==> config.mk <==
export PLATFORM = ihp-sg13g2
export DESIGN_NAME = uart_rx_fifo_flat
export DESIGN_NICKNAME = d
export VERILOG_FILES = /design/src/rtl/uart_rx_fifo_pkg.sv /design/src/rtl/uart_rx_fifo_if.sv /design/src/rtl/uart_rx_fifo_edge.sv /design/src/rtl/uart_rx_fifo.sv /design/src/flat_wrapper.sv
export SDC_FILE = /design/constraint.sdc
export NUM_CORES = 1
export LEC_CHECK = 0
export ABC_AREA = 1
export ABC_CLOCK_PERIOD_IN_PS = 1300
export BUFFER_PORTS_ARGS = -buffer_cell sg13g2_buf_4
export CORE_MARGIN = 35
export CORE_UTILIZATION = 40
export CTS_CLUSTER_SIZE = 7
export DETAILED_ROUTE_END_ITERATION = 8
export SYNTH_ARGS = -nofsm -noshare
export SYNTH_HDL_FRONTEND = slang
export SYNTH_HIERARCHICAL = 1
export SYNTH_SLANG_ARGS = --single-unit
==> constraint.sdc <==
create_clock -name clk_i -period 1.3 [get_ports clk_i]
set_clock_uncertainty 0.05 [all_clocks]
set_input_delay 0.26 -clock clk_i [delete_from_list [all_inputs] [get_ports clk_i]]
set_output_delay 0.26 -clock clk_i [all_outputs]
set_load 0.1 [all_outputs]
==> src/rtl/uart_rx_fifo_pkg.sv <==
// Shared UART receive-side types and defaults.
// Used by the receive FIFO, its interface and its edge detector.
package uart_rx_fifo_pkg;

  localparam int DATA_AMOUNT_DEF = 8;
  localparam int DEPTH_DEF       = 16;

  typedef logic [DATA_AMOUNT_DEF-1:0] uart_byte_t;

endpackage

==> src/rtl/uart_rx_fifo_if.sv <==
// Bundle between uart_rx_fifo and its neighbours: the receiver byte input,
// the consumer valid/ready port and the status/overflow lines.
interface uart_rx_fifo_if
  import uart_rx_fifo_pkg::*;
#(
  parameter int DATA_AMOUNT = DATA_AMOUNT_DEF,
  parameter int DEPTH       = DEPTH_DEF
);

  localparam int ADDR_W = $clog2(DEPTH);

  // Consumer handshake: the head byte is taken on any cycle where valid_o and
  // ready_i are both high; data_o holds still while valid_o is high and
  // ready_i is low, and ready_i may change on any cycle.
  logic                   rx_valid_i;
  logic [DATA_AMOUNT-1:0] rx_data_i;
  logic                   valid_o;
  logic [DATA_AMOUNT-1:0] data_o;
  logic                   ready_i;
  logic [ADDR_W:0]        count_o;
  logic                   full_o;
  logic                   ovf_o;
  logic                   clr_ovf_i;

  modport master (
    output rx_valid_i, rx_data_i, ready_i, clr_ovf_i,
    input  valid_o, data_o, count_o, full_o, ovf_o
  );

  modport slave (
    input  rx_valid_i, rx_data_i, ready_i, clr_ovf_i,
    output valid_o, data_o, count_o, full_o, ovf_o
  );

endinterface

==> src/rtl/uart_rx_fifo_edge.sv <==
// Single-flop rising-edge detector; the reset value of the history flop
// decides whether a level already high out of reset counts as an edge.
module rise_edge_detector
  import uart_rx_fifo_pkg::*;
#(
  parameter logic RST_VAL = 1'b0
) (
  input  logic clk_i,
  input  logic arstn_i,
  input  logic sig_i,
  output logic rise_o
);

  logic sig_q;

  always_ff @(posedge clk_i or negedge arstn_i) begin
    if (!arstn_i) sig_q <= RST_VAL;
    else          sig_q <= sig_i;
  end

  assign rise_o = sig_i & ~sig_q;

endmodule

==> src/rtl/uart_rx_fifo.sv <==
// First-word-fall-through byte FIFO behind the UART receiver: one write per
// rising edge of the receiver valid level, sticky overflow on a dropped byte.
module uart_rx_fifo
  import uart_rx_fifo_pkg::*;
#(
  parameter int DATA_AMOUNT = DATA_AMOUNT_DEF,
  parameter int DEPTH       = DEPTH_DEF
) (
  input  logic           clk_i,
  input  logic           arstn_i,
  uart_rx_fifo_if.slave  bus
);

  localparam int              ADDR_W   = $clog2(DEPTH);
  localparam logic [ADDR_W:0] CNT_ONE  = (ADDR_W+1)'(1);
  localparam logic [ADDR_W:0] FULL_CNT = (ADDR_W+1)'(DEPTH);
  localparam logic [ADDR_W-1:0] PTR_ONE = ADDR_W'(1);

  logic [DATA_AMOUNT-1:0] mem [DEPTH];
  logic [ADDR_W-1:0]      wr_ptr;
  logic [ADDR_W-1:0]      rd_ptr;
  logic [ADDR_W:0]        count_q;
  logic [ADDR_W:0]        count_next;
  logic                   full_q;
  logic                   ovf_q;

  logic wr_stb;
  logic wr_en;
  logic rd_fire;
  logic drop;
  logic head_valid;

  // History flop resets high so a receiver already asserting valid is ignored.
  rise_edge_detector #(.RST_VAL(1'b1)) u_wr_edge (
    .clk_i   (clk_i),
    .arstn_i (arstn_i),
    .sig_i   (bus.rx_valid_i),
    .rise_o  (wr_stb)
  );

  assign head_valid = (count_q != '0);
  assign rd_fire    = head_valid & bus.ready_i;
  // A pop in the same cycle frees the slot, so a full FIFO still accepts.
  assign wr_en      = wr_stb & (~full_q | rd_fire);
  assign drop       = wr_stb & full_q & ~rd_fire;

  always_comb begin
    count_next = count_q;
    case ({wr_en, rd_fire})
      2'b10:   count_next = count_q + CNT_ONE;
      2'b01:   count_next = count_q - CNT_ONE;
      default: count_next = count_q;
    endcase
  end

  always_ff @(posedge clk_i or negedge arstn_i) begin
    if (!arstn_i) begin
      wr_ptr  <= '0;
      rd_ptr  <= '0;
      count_q <= '0;
      full_q  <= 1'b0;
    end else begin
      if (wr_en)   wr_ptr <= wr_ptr + PTR_ONE;
      if (rd_fire) rd_ptr <= rd_ptr + PTR_ONE;
      count_q <= count_next;
      full_q  <= (count_next == FULL_CNT);
    end
  end

  // Storage carries no reset; nothing is visible until count_q says so.
  always_ff @(posedge clk_i) begin
    if (wr_en) mem[wr_ptr] <= bus.rx_data_i;
  end

  // A new drop outranks a clear arriving in the same cycle.
  always_ff @(posedge clk_i or negedge arstn_i) begin
    if (!arstn_i)           ovf_q <= 1'b0;
    else if (drop)          ovf_q <= 1'b1;
    else if (bus.clr_ovf_i) ovf_q <= 1'b0;
  end

  assign bus.valid_o = head_valid;
  assign bus.data_o  = head_valid ? mem[rd_ptr] : '0;
  assign bus.count_o = count_q;
  assign bus.full_o  = full_q;
  assign bus.ovf_o   = ovf_q;

endmodule

==> src/flat_wrapper.sv <==
// flat-port wrapper written by rule: the top's interface ports become plain ports
module uart_rx_fifo_flat import uart_rx_fifo_pkg::*;
#(
  parameter int DATA_AMOUNT = DATA_AMOUNT_DEF,
  parameter int DEPTH       = DEPTH_DEF
)
  (clk_i, arstn_i, bus_rx_valid_i, bus_rx_data_i, bus_ready_i, bus_clr_ovf_i, bus_valid_o, bus_data_o, bus_count_o, bus_full_o, bus_ovf_o);
  uart_rx_fifo_if #(.DATA_AMOUNT(DATA_AMOUNT), .DEPTH(DEPTH)) bus_i ();
  input  logic clk_i;
  input  logic arstn_i;
  input wire logic [$bits(bus_i.rx_valid_i)-1:0] bus_rx_valid_i;
  input wire logic [$bits(bus_i.rx_data_i)-1:0] bus_rx_data_i;
  input wire logic [$bits(bus_i.ready_i)-1:0] bus_ready_i;
  input wire logic [$bits(bus_i.clr_ovf_i)-1:0] bus_clr_ovf_i;
  output wire logic [$bits(bus_i.valid_o)-1:0] bus_valid_o;
  output wire logic [$bits(bus_i.data_o)-1:0] bus_data_o;
  output wire logic [$bits(bus_i.count_o)-1:0] bus_count_o;
  output wire logic [$bits(bus_i.full_o)-1:0] bus_full_o;
  output wire logic [$bits(bus_i.ovf_o)-1:0] bus_ovf_o;
  assign bus_i.rx_valid_i = bus_rx_valid_i;
  assign bus_i.rx_data_i = bus_rx_data_i;
  assign bus_i.ready_i = bus_ready_i;
  assign bus_i.clr_ovf_i = bus_clr_ovf_i;
  assign bus_valid_o = bus_i.valid_o;
  assign bus_data_o = bus_i.data_o;
  assign bus_count_o = bus_i.count_o;
  assign bus_full_o = bus_i.full_o;
  assign bus_ovf_o = bus_i.ovf_o;
  uart_rx_fifo #(.DATA_AMOUNT(DATA_AMOUNT), .DEPTH(DEPTH)) u_core (.clk_i(clk_i), .arstn_i(arstn_i), .bus(bus_i));
endmodule
==> results of run 1 <==
-- power by group through the flow --
stage	combinational [mW]	sequential (mW)	clock, mW
after floorplan	4.49	9.43	0
after global placement	6.62	9.44	0
after detailed placement	6.72	9.45	0
after CTS	7.47	9.44	5.33
after global routing	8.36	9.62	5.54
final	7.68	9.46	5.29
-- flip-flops by register name (all words and copies together), names as in the netlist --
name / count
u_core/mem: 128
u_core/wr_ptr: 4
u_core/bus.ovf_o: 1
u_core/bus.full_o: 1
u_core/bus.count_o: 5
u_core/rd_ptr: 4
u_core/u_wr_edge/sig_q: 1
-- cells in the final DEF, fill, tap and decap left out --
| master | instances |
|---|---|
| dfrbpq_1 | 137 |
| o21ai_1 | 131 |
| tiehi | 128 |
| nand2_1 | 121 |
| nand3_1 | 90 |
| buf_8 | 86 |
| nand2_2 | 76 |
| nand2b_1 | 65 |
| buf_1 | 63 |
| buf_4 | 39 |
| inv_1 | 38 |
| a21oi_1 | 23 |
| buf_2 | 20 |
| buf_16 | 19 |
| a21oi_2 | 14 |
| nor2_2 | 10 |
| a22oi_1 | 8 |
| xnor2_1 | 7 |
| nor2_1 | 7 |
| dfrbpq_2 | 7 |
| inv_4 | 6 |
| inv_2 | 5 |
| nor3_2 | 4 |
| dlygate4sd3_1 | 3 |
| nand3b_1 | 2 |
| inv_8 | 1 |
| nor2b_1 | 1 |
-- layout make-up --
cell class | instances | area, sq um | share of cell area, %
inverter | 34 | 240 | 1.36
tie | 128 | 929 | 5.27
multi-input combinational | 559 | 5160 | 29.3
clock inverter | 16 | 87.1 | 0.494
sequential | 144 | 7070 | 40.1
timing repair buffer | 181 | 2640 | 15.0
clock buffer | 49 | 1500 | 8.53
-- worst min-delay path: stages --
cell and delay, ns:
buf_4 0.06, inv_1 0.08, o21ai_1 0.08
-- how the worst max path moves through the flow --
stage,startpoint,endpoint,cells past startpoint
final,u_core/rd_ptr[0]$_DFFE_PN0P_,bus_data_o[3],8
after global routing,u_core/rd_ptr[0]$_DFFE_PN0P_,bus_data_o[1],8
after CTS,u_core/rd_ptr[1]$_DFFE_PN0P_,bus_data_o[3],8
after detailed placement,u_core/rd_ptr[0]$_DFFE_PN0P_,bus_data_o[6],8
after global placement,u_core/rd_ptr[0]$_DFFE_PN0P_,bus_data_o[3],8
after floorplan,u_core/bus.count_o[2]$_DFF_PN0_,u_core/bus.full_o$_DFF_PN0_,11
-- what timing repair did --
item                                    in CTS  in global routing
hold endpoints to repair                     2                  2
hold buffers                                 2                  1
pin swaps                                   28                 29
endpoints found under the setup margin      11                141
resized for setup                           50                 61
setup buffers                               10                  9
-- per-layer routing --
metal	vias to the layer above	global-route usage (%)	part of all wire [%]
Metal1	3240	-	-
Metal5	-	0	0
Metal3	100	9.62	43
Metal2	2764	15.1	54
Metal4	0	0	3.1
-- kinds of logic (layout without fill, tap and decap cells) --
logic type	count (synthesis)	after routing	share of synthesized area, %
buf+inv	80	280	5.33
other cells	1	128	0.0576
compound gates	176	176	12.9
simple gates	376	376	24.9
flops	144	144	56.0
xor+xnor	7	7	0.807
==> impl_metrics.ini, run 1 <==
[status]
run_status = finished, violations left
violations = fanout limit, setup timing

[die]
rows = 46
core_sq_um = 30800
fp.dieH_um = 247
initial_utilization_pct = 40.9
tap_cells = 0
io-pin-count = 29
die_x_um = 247
die_area_sq_um = 61200

[place]
post-dp-hpwl_um = 21000
gp_congestion = 0.478
dpl-instance-area_sq_um = 15200
pre_cts_ws_ns = -0.285
dp.cells = 1029
portBuffers = 28

[power_and_ir_drop]
p_seq_share_pct = 42.2
p_switching_mw = 6.80
p_total_mw = 22.4
p_leak_nw = 956
p_int_mw = 15.6
comb_power_share_pct = 34.3
p_clk_share_pct = 23.6
power.density_nw_per_um2 = 1270
ir_drop_mv = 24.3
swShare_pct = 30.3

[min_path]
holdPathStages = 3
hold_class = input pin to flop
holdPathEnd = u_core/mem[5][7]$_DFFE_PP_
hp-start = bus_rx_data_i[7]

[sta]
finalSetupViolCount = 139
fin_setup_tns_ns = -10.68
maxSlewHeadroom_pct = 85.4
layout_min_cycle_time_ns = 1.77
hold_viol_final = 0
tightest_slew_ns = 0.366
drv_fanout = 1
whs_ns = 0.0910
fmax_mhz = 565
period_share_pct = 136
fin_ws_ns = -0.470
rsz0062_at_grt = true
slew_violations = 0

[synthesis]
synth.area.top_cells = dfrbpq_1, nand2_1, o21ai_1
yosysTopAreaCellShare_pct = 56.0
syn_inst = 784
synth_common_cells = nand2_1, dfrbpq_1, o21ai_1
synth.yosys.warnings = 5
synth-main-ff-cell = dfrbpq_1
postSynthAreaPerCell_sq_um = 16.1
yosysUniqueCellTypes = 23
ys_seq_elements = 144
yosysMostFrequentCell = nand2_1
yosysTopAreaCell = dfrbpq_1
netlist_area_sq_um = 12600
yosysSeqAreaShare_pct = 56.0

[setup_path]
slowest_stage = dfrbpq_2
cp-start-kind = flop
critPathBufInv = 3
path_delay_family = simple AND/OR/NAND/NOR gates
reg2reg_from = u_core/bus.count_o[3]$_DFF_PN0_
reg2reg_to = u_core/mem[13][0]$_DFFE_PP_
crit_path_max_incr_delay_ns = 0.22
setup.worst_path.end_class = output port
regToRegSetupSlack_ns = -0.12
cp_cell_sequence = nor2_2 > buf_8 > buf_16 > a22oi_1 > nand3_1 > nand3_1 > a21oi_2 > buf_8
cp.required_ns = 0.99
arrival_ns = 1.46
worstPathMaxFanout = 8
crit_type = flop to output port
reg2regPathDepth = 12

[routing]
drc = 0
viasPerCell = 5.49
wl_um = 27800
wire_per_inst_um = 25.0
dr.pass1.iters = 4
vias = 6104
wl_metal3_um = 11900
drt-metal2-wl_um = 15000
wl_metal4_um = 849
drt-initial-drc-count = 342
antenna_left = 0

[cts]
cts_tree = built
clock-root-buffer = buf_8
clockBufferDepth = 3
cts_made_buffers = 49
cts_htree_levels = 5
insertion_delay_ns = 0.37
clock-sinks = 144
path_clk_slew_ns = 0.03

[final_layout]
nets = 1110
antenna_cells = 0
final_util_pct = 57.2
final_area_sq_um = 17600
instances_no_fill = 1111
area_delta_synth_final_pct = 40.0
fillers = 1655
layout-drive-gt1-share_pct = 25.8

[job]
cap_violations = 0

[grt]
grt_overflow = 0
grt_max_degree = 17
grt_usage_pct = 6.04
antenna_found_initial = 0
grt_first_pass_wirelength_um = 42600
grt_pass1_vias = 6172
No activity file was read; power rests on OpenSTA's default activity.
==> inputs of run 2 (changes only) <==
- CORE_UTILIZATION: 40 -> 30
==> impl_metrics.ini, run 2 (same netlist as run 1, synthesis figures left out) <==
[grt]
grt_first_pass_wirelength_um = 42100
grt_overflow = 0
grt_pass1_vias = 6251
grt_usage_pct = 4.80
grt_max_degree = 17
antenna_found_initial = 0

[final_layout]
antenna_cells = 0
fillers = 2484
final_util_pct = 43.6
final_cell_mix = dfrbpq_1, o21ai_1, tiehi
final_common_cell = dfrbpq_1
area_delta_synth_final_pct = 41.8
largest_reg_flops = 128
nets = 1128
layout-drive-gt1-share_pct = 25.9
top_register = u_core/mem

[power_and_ir_drop]
ir_drop_mv = 36.0
p_clk_share_pct = 23.5
p_total_mw = 22.5
comb_power_share_pct = 34.9
p_leak_nw = 1570
swShare_pct = 30.1
p_switching_mw = 6.78
p_seq_share_pct = 41.6
power.density_nw_per_um2 = 1260
p_int_mw = 15.8

[routing]
drt-metal2-wl_um = 14800
antenna_left = 0
drt-initial-drc-count = 301
dr.pass1.iters = 4
drc = 0
top_layer_used = Metal4
wire_per_inst_um = 24.5
wl_metal4_um = 523
wl_metal3_um = 12300
viasPerCell = 5.40
wl_um = 27600
vias = 6094

[sta]
rsz0062_at_grt = true
finalSetupViolCount = 50
fmax_mhz = 564
layout_min_cycle_time_ns = 1.77
maxSlewHeadroom_pct = 89.8
fin_setup_tns_ns = -4.32
period_share_pct = 136
hold_viol_final = 0
fin_ws_ns = -0.473
drv_fanout = 1
slew_violations = 0
tightest_slew_ns = 0.255

[die]
fp.dieH_um = 275
die_x_um = 275
io-pin-count = 29
initial_utilization_pct = 30.7
die_area_sq_um = 75600
rows = 53
tap_cells = 0
core_sq_um = 41000

[setup_path]
setup.worst_path.end_class = output port
critPathBufInv = 5
slowest_stage = dfrbpq_2
cp_cell_sequence = buf_1 > nand2_2 > inv_4 > buf_8 > nand2_1 > nand3_1 > nand3_1 > buf_4 > a21oi_2 > buf_8
cp.required_ns = 0.99
crit_type = flop to output port
crit_path_max_incr_delay_ns = 0.20
path_delay_family = buffers and inverters
cp-start-kind = flop
worstPathMaxFanout = 8
arrival_ns = 1.46
regToRegSetupSlack_ns = -0.06

[cts]
cts_tree = built
clock-root-buffer = buf_8
insertion_delay_ns = 0.37
cts_htree_levels = 5
path_clk_slew_ns = 0.03
clockBufferDepth = 3
cts_made_buffers = 49
clock-sinks = 144

[place]
portBuffers = 28
post-dp-hpwl_um = 20800
pre_cts_ws_ns = -0.226
gp_congestion = 0.475

[status]
violations = fanout limit, setup timing
run_status = finished, violations left

[min_path]
hold_class = input pin to asynchronous set/reset pin

[job]
cap_violations = 0
run 2: cell count changes in the layout (fill, tap and decap cells not counted), sizes merged:
cell and delta:
buf +19, dlygate4sd3 -1
run 2: timing repair:
action	4_1_cts	5_1_grt
pin swaps	29	25
hold endpoints to repair	2	0
setup buffers	9	17
endpoints found under the setup margin	42	138
hold buffers	2	0
resized for setup	52	63
run 2: metal layers:
metal / up-vias / track usage (%)
Metal1: 3284 / -
Metal2: 2731 / 11.5
Metal3: 79 / 8.01
Metal4: 0 / 0.0502
Metal5: - / 0
run 2: layout make-up:
cell class                      instances  area, sq um  share of cell area (%)
Timing Repair Buffer                  199         2890                    16.2
Sequential cell                       144         7070                    39.6
Clock buffer                           49         1500                    8.43
Clock inverter                         16         87.1                   0.488
Multi-Input combinational cell        559         5140                    28.8
Tie cell                              128          929                    5.20
Inverter                               34          234                    1.31
run 2: metrics by stage:
stage	hold slack, ns	cell area (sq um)	instances
final	0.0452	17900	1129
after global routing	0.0257	17900	1129
after CTS	0.00695	17300	1117
after detailed placement	0.229	15300	1041
after global placement	0.225	15300	1041
after floorplan	0.215	14000	911
run 2: worst paths after layout:
kind | startpoint | endpoint | cells past startpoint
setup reg to reg | u_core/bus.count_o[0]$_DFF_PN0_ | u_core/bus.full_o$_DFF_PN0_ | 11
hold reg to reg | u_core/mem[0][0]$_DFFE_PP_ | u_core/mem[0][0]$_DFFE_PP_ | 2
setup / recovery | u_core/rd_ptr[1]$_DFFE_PN0P_ | bus_data_o[2] | 10
max in group asynchronous | arstn_i | u_core/rd_ptr[0]$_DFFE_PN0P_ | 2
hold / removal | arstn_i | u_core/u_wr_edge/sig_q$_DFF_PN1_ | 1
min in group clk_i | bus_rx_data_i[1] | u_core/mem[2][1]$_DFFE_PP_ | 3
run 2: worst register-to-register path, stage delays in order, from the launching register on:
cell and delay, ns:
dfrbpq_2 0.18, nor2_2 0.07, nand3_1 0.15, nand3_1 0.10, buf_8 0.10, nand2_2 0.06, a21oi_2 0.15, nand2b_1 0.12
nand3_1 0.10, nand2_2 0.06, nand2_1 0.05, nor2_1 0.05
run 2: power by group through the flow:
| stage | combinational (mW) | clock, mW | sequential, mW |
|---|---|---|---|
| finish | 7.86 | 5.30 | 9.38 |
| global route | 8.49 | 5.59 | 9.53 |
| CTS | 7.63 | 5.35 | 9.38 |
| detailed placement | 6.93 | 0 | 9.40 |
| global placement | 6.81 | 0 | 9.38 |
| floorplan | 4.49 | 0 | 9.43 |
==> inputs of run 3 (changes only) <==
- ABC_CLOCK_PERIOD_IN_PS: 1300 -> 1600
- clock period: 1.3 -> 1.6 ns (I/O delays scaled with it)
==> impl_metrics.ini, run 3 (same netlist as run 1, synthesis figures left out) <==
[sta]
layout_min_cycle_time_ns = 1.81
hold_viol_final = 0
fin_ws_ns = -0.214
tightest_slew_ns = 0.335
finalSetupViolCount = 8
period_share_pct = 113
rsz0062_at_grt = true
maxSlewHeadroom_pct = 86.7
fin_setup_tns_ns = -1.50
slew_violations = 0
fmax_mhz = 551
drv_fanout = 1
whs_ns = 0.0536

[final_layout]
area_delta_synth_final_pct = 31.7
antenna_cells = 0
final_cell_mix = nand2_1, dfrbpq_1, o21ai_1
final_area_sq_um = 16600
layout-drive-gt1-share_pct = 20.9
top_register = u_core/mem
largest_reg_flops = 128
final_common_cell = nand2_1
nets = 1067

[setup_path]
cp.required_ns = 1.23
crit_type = flop to output port
cp-start-kind = flop
arrival_ns = 1.44
setup.worst_path.end_class = output port
worstPathMaxFanout = 7

[die]
die_x_um = 275
rows = 53
io-pin-count = 29
tap_cells = 0
initial_utilization_pct = 30.7
core_sq_um = 41000
die_area_sq_um = 75600
fp.dieH_um = 275

[cts]
clockBufferDepth = 3
cts_tree = built
cts_htree_levels = 5
clock-sinks = 144
insertion_delay_ns = 0.37
clock-root-buffer = buf_8
cts_made_buffers = 49
path_clk_slew_ns = 0.03

[grt]
grt_max_degree = 17
grt_first_pass_wirelength_um = 40300
grt_overflow = 0
grt_pass1_vias = 6001
antenna_found_initial = 0
grt_usage_pct = 4.55

[job]
cap_violations = 0

[place]
pre_cts_ws_ns = -0.0156
dpl-instance-area_sq_um = 14500
post-dp-hpwl_um = 19400
gp_congestion = 0.488
portBuffers = 28

[power_and_ir_drop]
p_total_mw = 17.7
ir_drop_mv = 17.9
p_leak_nw = 1630
power.density_nw_per_um2 = 1060

[routing]
drc = 0
viasPerCell = 5.59
wl_metal4_um = 746
vias = 5968
wire_per_inst_um = 24.3
wl_um = 26000
drt-initial-drc-count = 311
antenna_left = 0
wl_metal3_um = 11800
dr.pass1.iters = 4
drt-metal2-wl_um = 13400

[status]
run_status = finished, violations left
violations = fanout limit, setup timing

[min_path]
hold_class = input pin to flop
[run 3: per-stage QoR]
stage / std cells / utilization (%)
after floorplan: 911 / -
after global placement: 993 / 35.5
after detailed placement: 993 / 35.5
after CTS: 1061 / 40.1
after global routing: 1068 / 40.5
final: 1068 / 40.5
[run 3: area by class of cell]
| cell class | count | area (sq um) |
|---|---|---|
| clock inverter | 16 | 87.1 |
| inverter | 34 | 232 |
| clock buffer | 49 | 1500 |
| tie | 128 | 929 |
| sequential | 144 | 7070 |
| multi-input combinational | 559 | 5040 |
| fill | 2543 | 24400 |
| timing repair buffer | 138 | 1720 |
[run 3: final timing paths]
| path | from | depth (start not counted) | end | slack, ns |
|---|---|---|---|---|
| max | u_core/rd_ptr[0]$_DFFE_PN0P_ | 10 | bus_data_o[6] | -0.21 |
| min | bus_clr_ovf_i | 2 | u_core/bus.ovf_o$_DFFE_PN0P_ | 0.05 |
| max reg2reg | u_core/bus.count_o[3]$_DFF_PN0_ | 10 | u_core/mem[0][2]$_DFFE_PP_ | 0.19 |
| min reg2reg | u_core/mem[1][4]$_DFFE_PP_ | 2 | u_core/mem[1][4]$_DFFE_PP_ | 0.23 |
| max in group asynchronous | arstn_i | 2 | u_core/rd_ptr[0]$_DFFE_PN0P_ | 1.03 |
| min in group asynchronous | arstn_i | 1 | u_core/bus.count_o[4]$_DFF_PN0_ | 0.09 |
[run 3: where the power goes]
| part | switching (mW) | total (mW) | internal [mW] |
|---|---|---|---|
| logic | 3.34 | 5.71 | 2.37 |
| clock network | 1.32 | 4.31 | 2.99 |
| registers | 0.638 | 7.63 | 6.99 |
[run 3: timing repair]
action | 4_1_cts | 5_1_grt
hold buffers | 0 | 1
setup buffers | 3 | 6
hold endpoints to repair | 0 | 1
cloned | 0 | 0
endpoints found under the setup margin | 8 | 9
gates resized for setup | 52 | 10
pin swaps | 17 | 23
[run 3: metal layers]
metal | global-route usage, % | share of wire (%) | vias to the layer above
Metal1 | - | - | 3156
Metal2 | 10.9 | 52 | 2692
Metal3 | 7.60 | 46 | 120
Metal4 | 0.0279 | 2.9 | 0
Metal5 | 0 | 0 | -
[run 3: worst max-delay path, cell delays in order, from the launching register on]
cell and delay (ns):
dfrbpq_2 0.24, inv_4 0.07, buf_16 0.09, buf_16 0.07, buf_1 0.07, nand2b_1 0.04, nand3_1 0.11, nand3_1 0.07
nand3_1 0.09, a21oi_2 0.10, buf_8 0.13
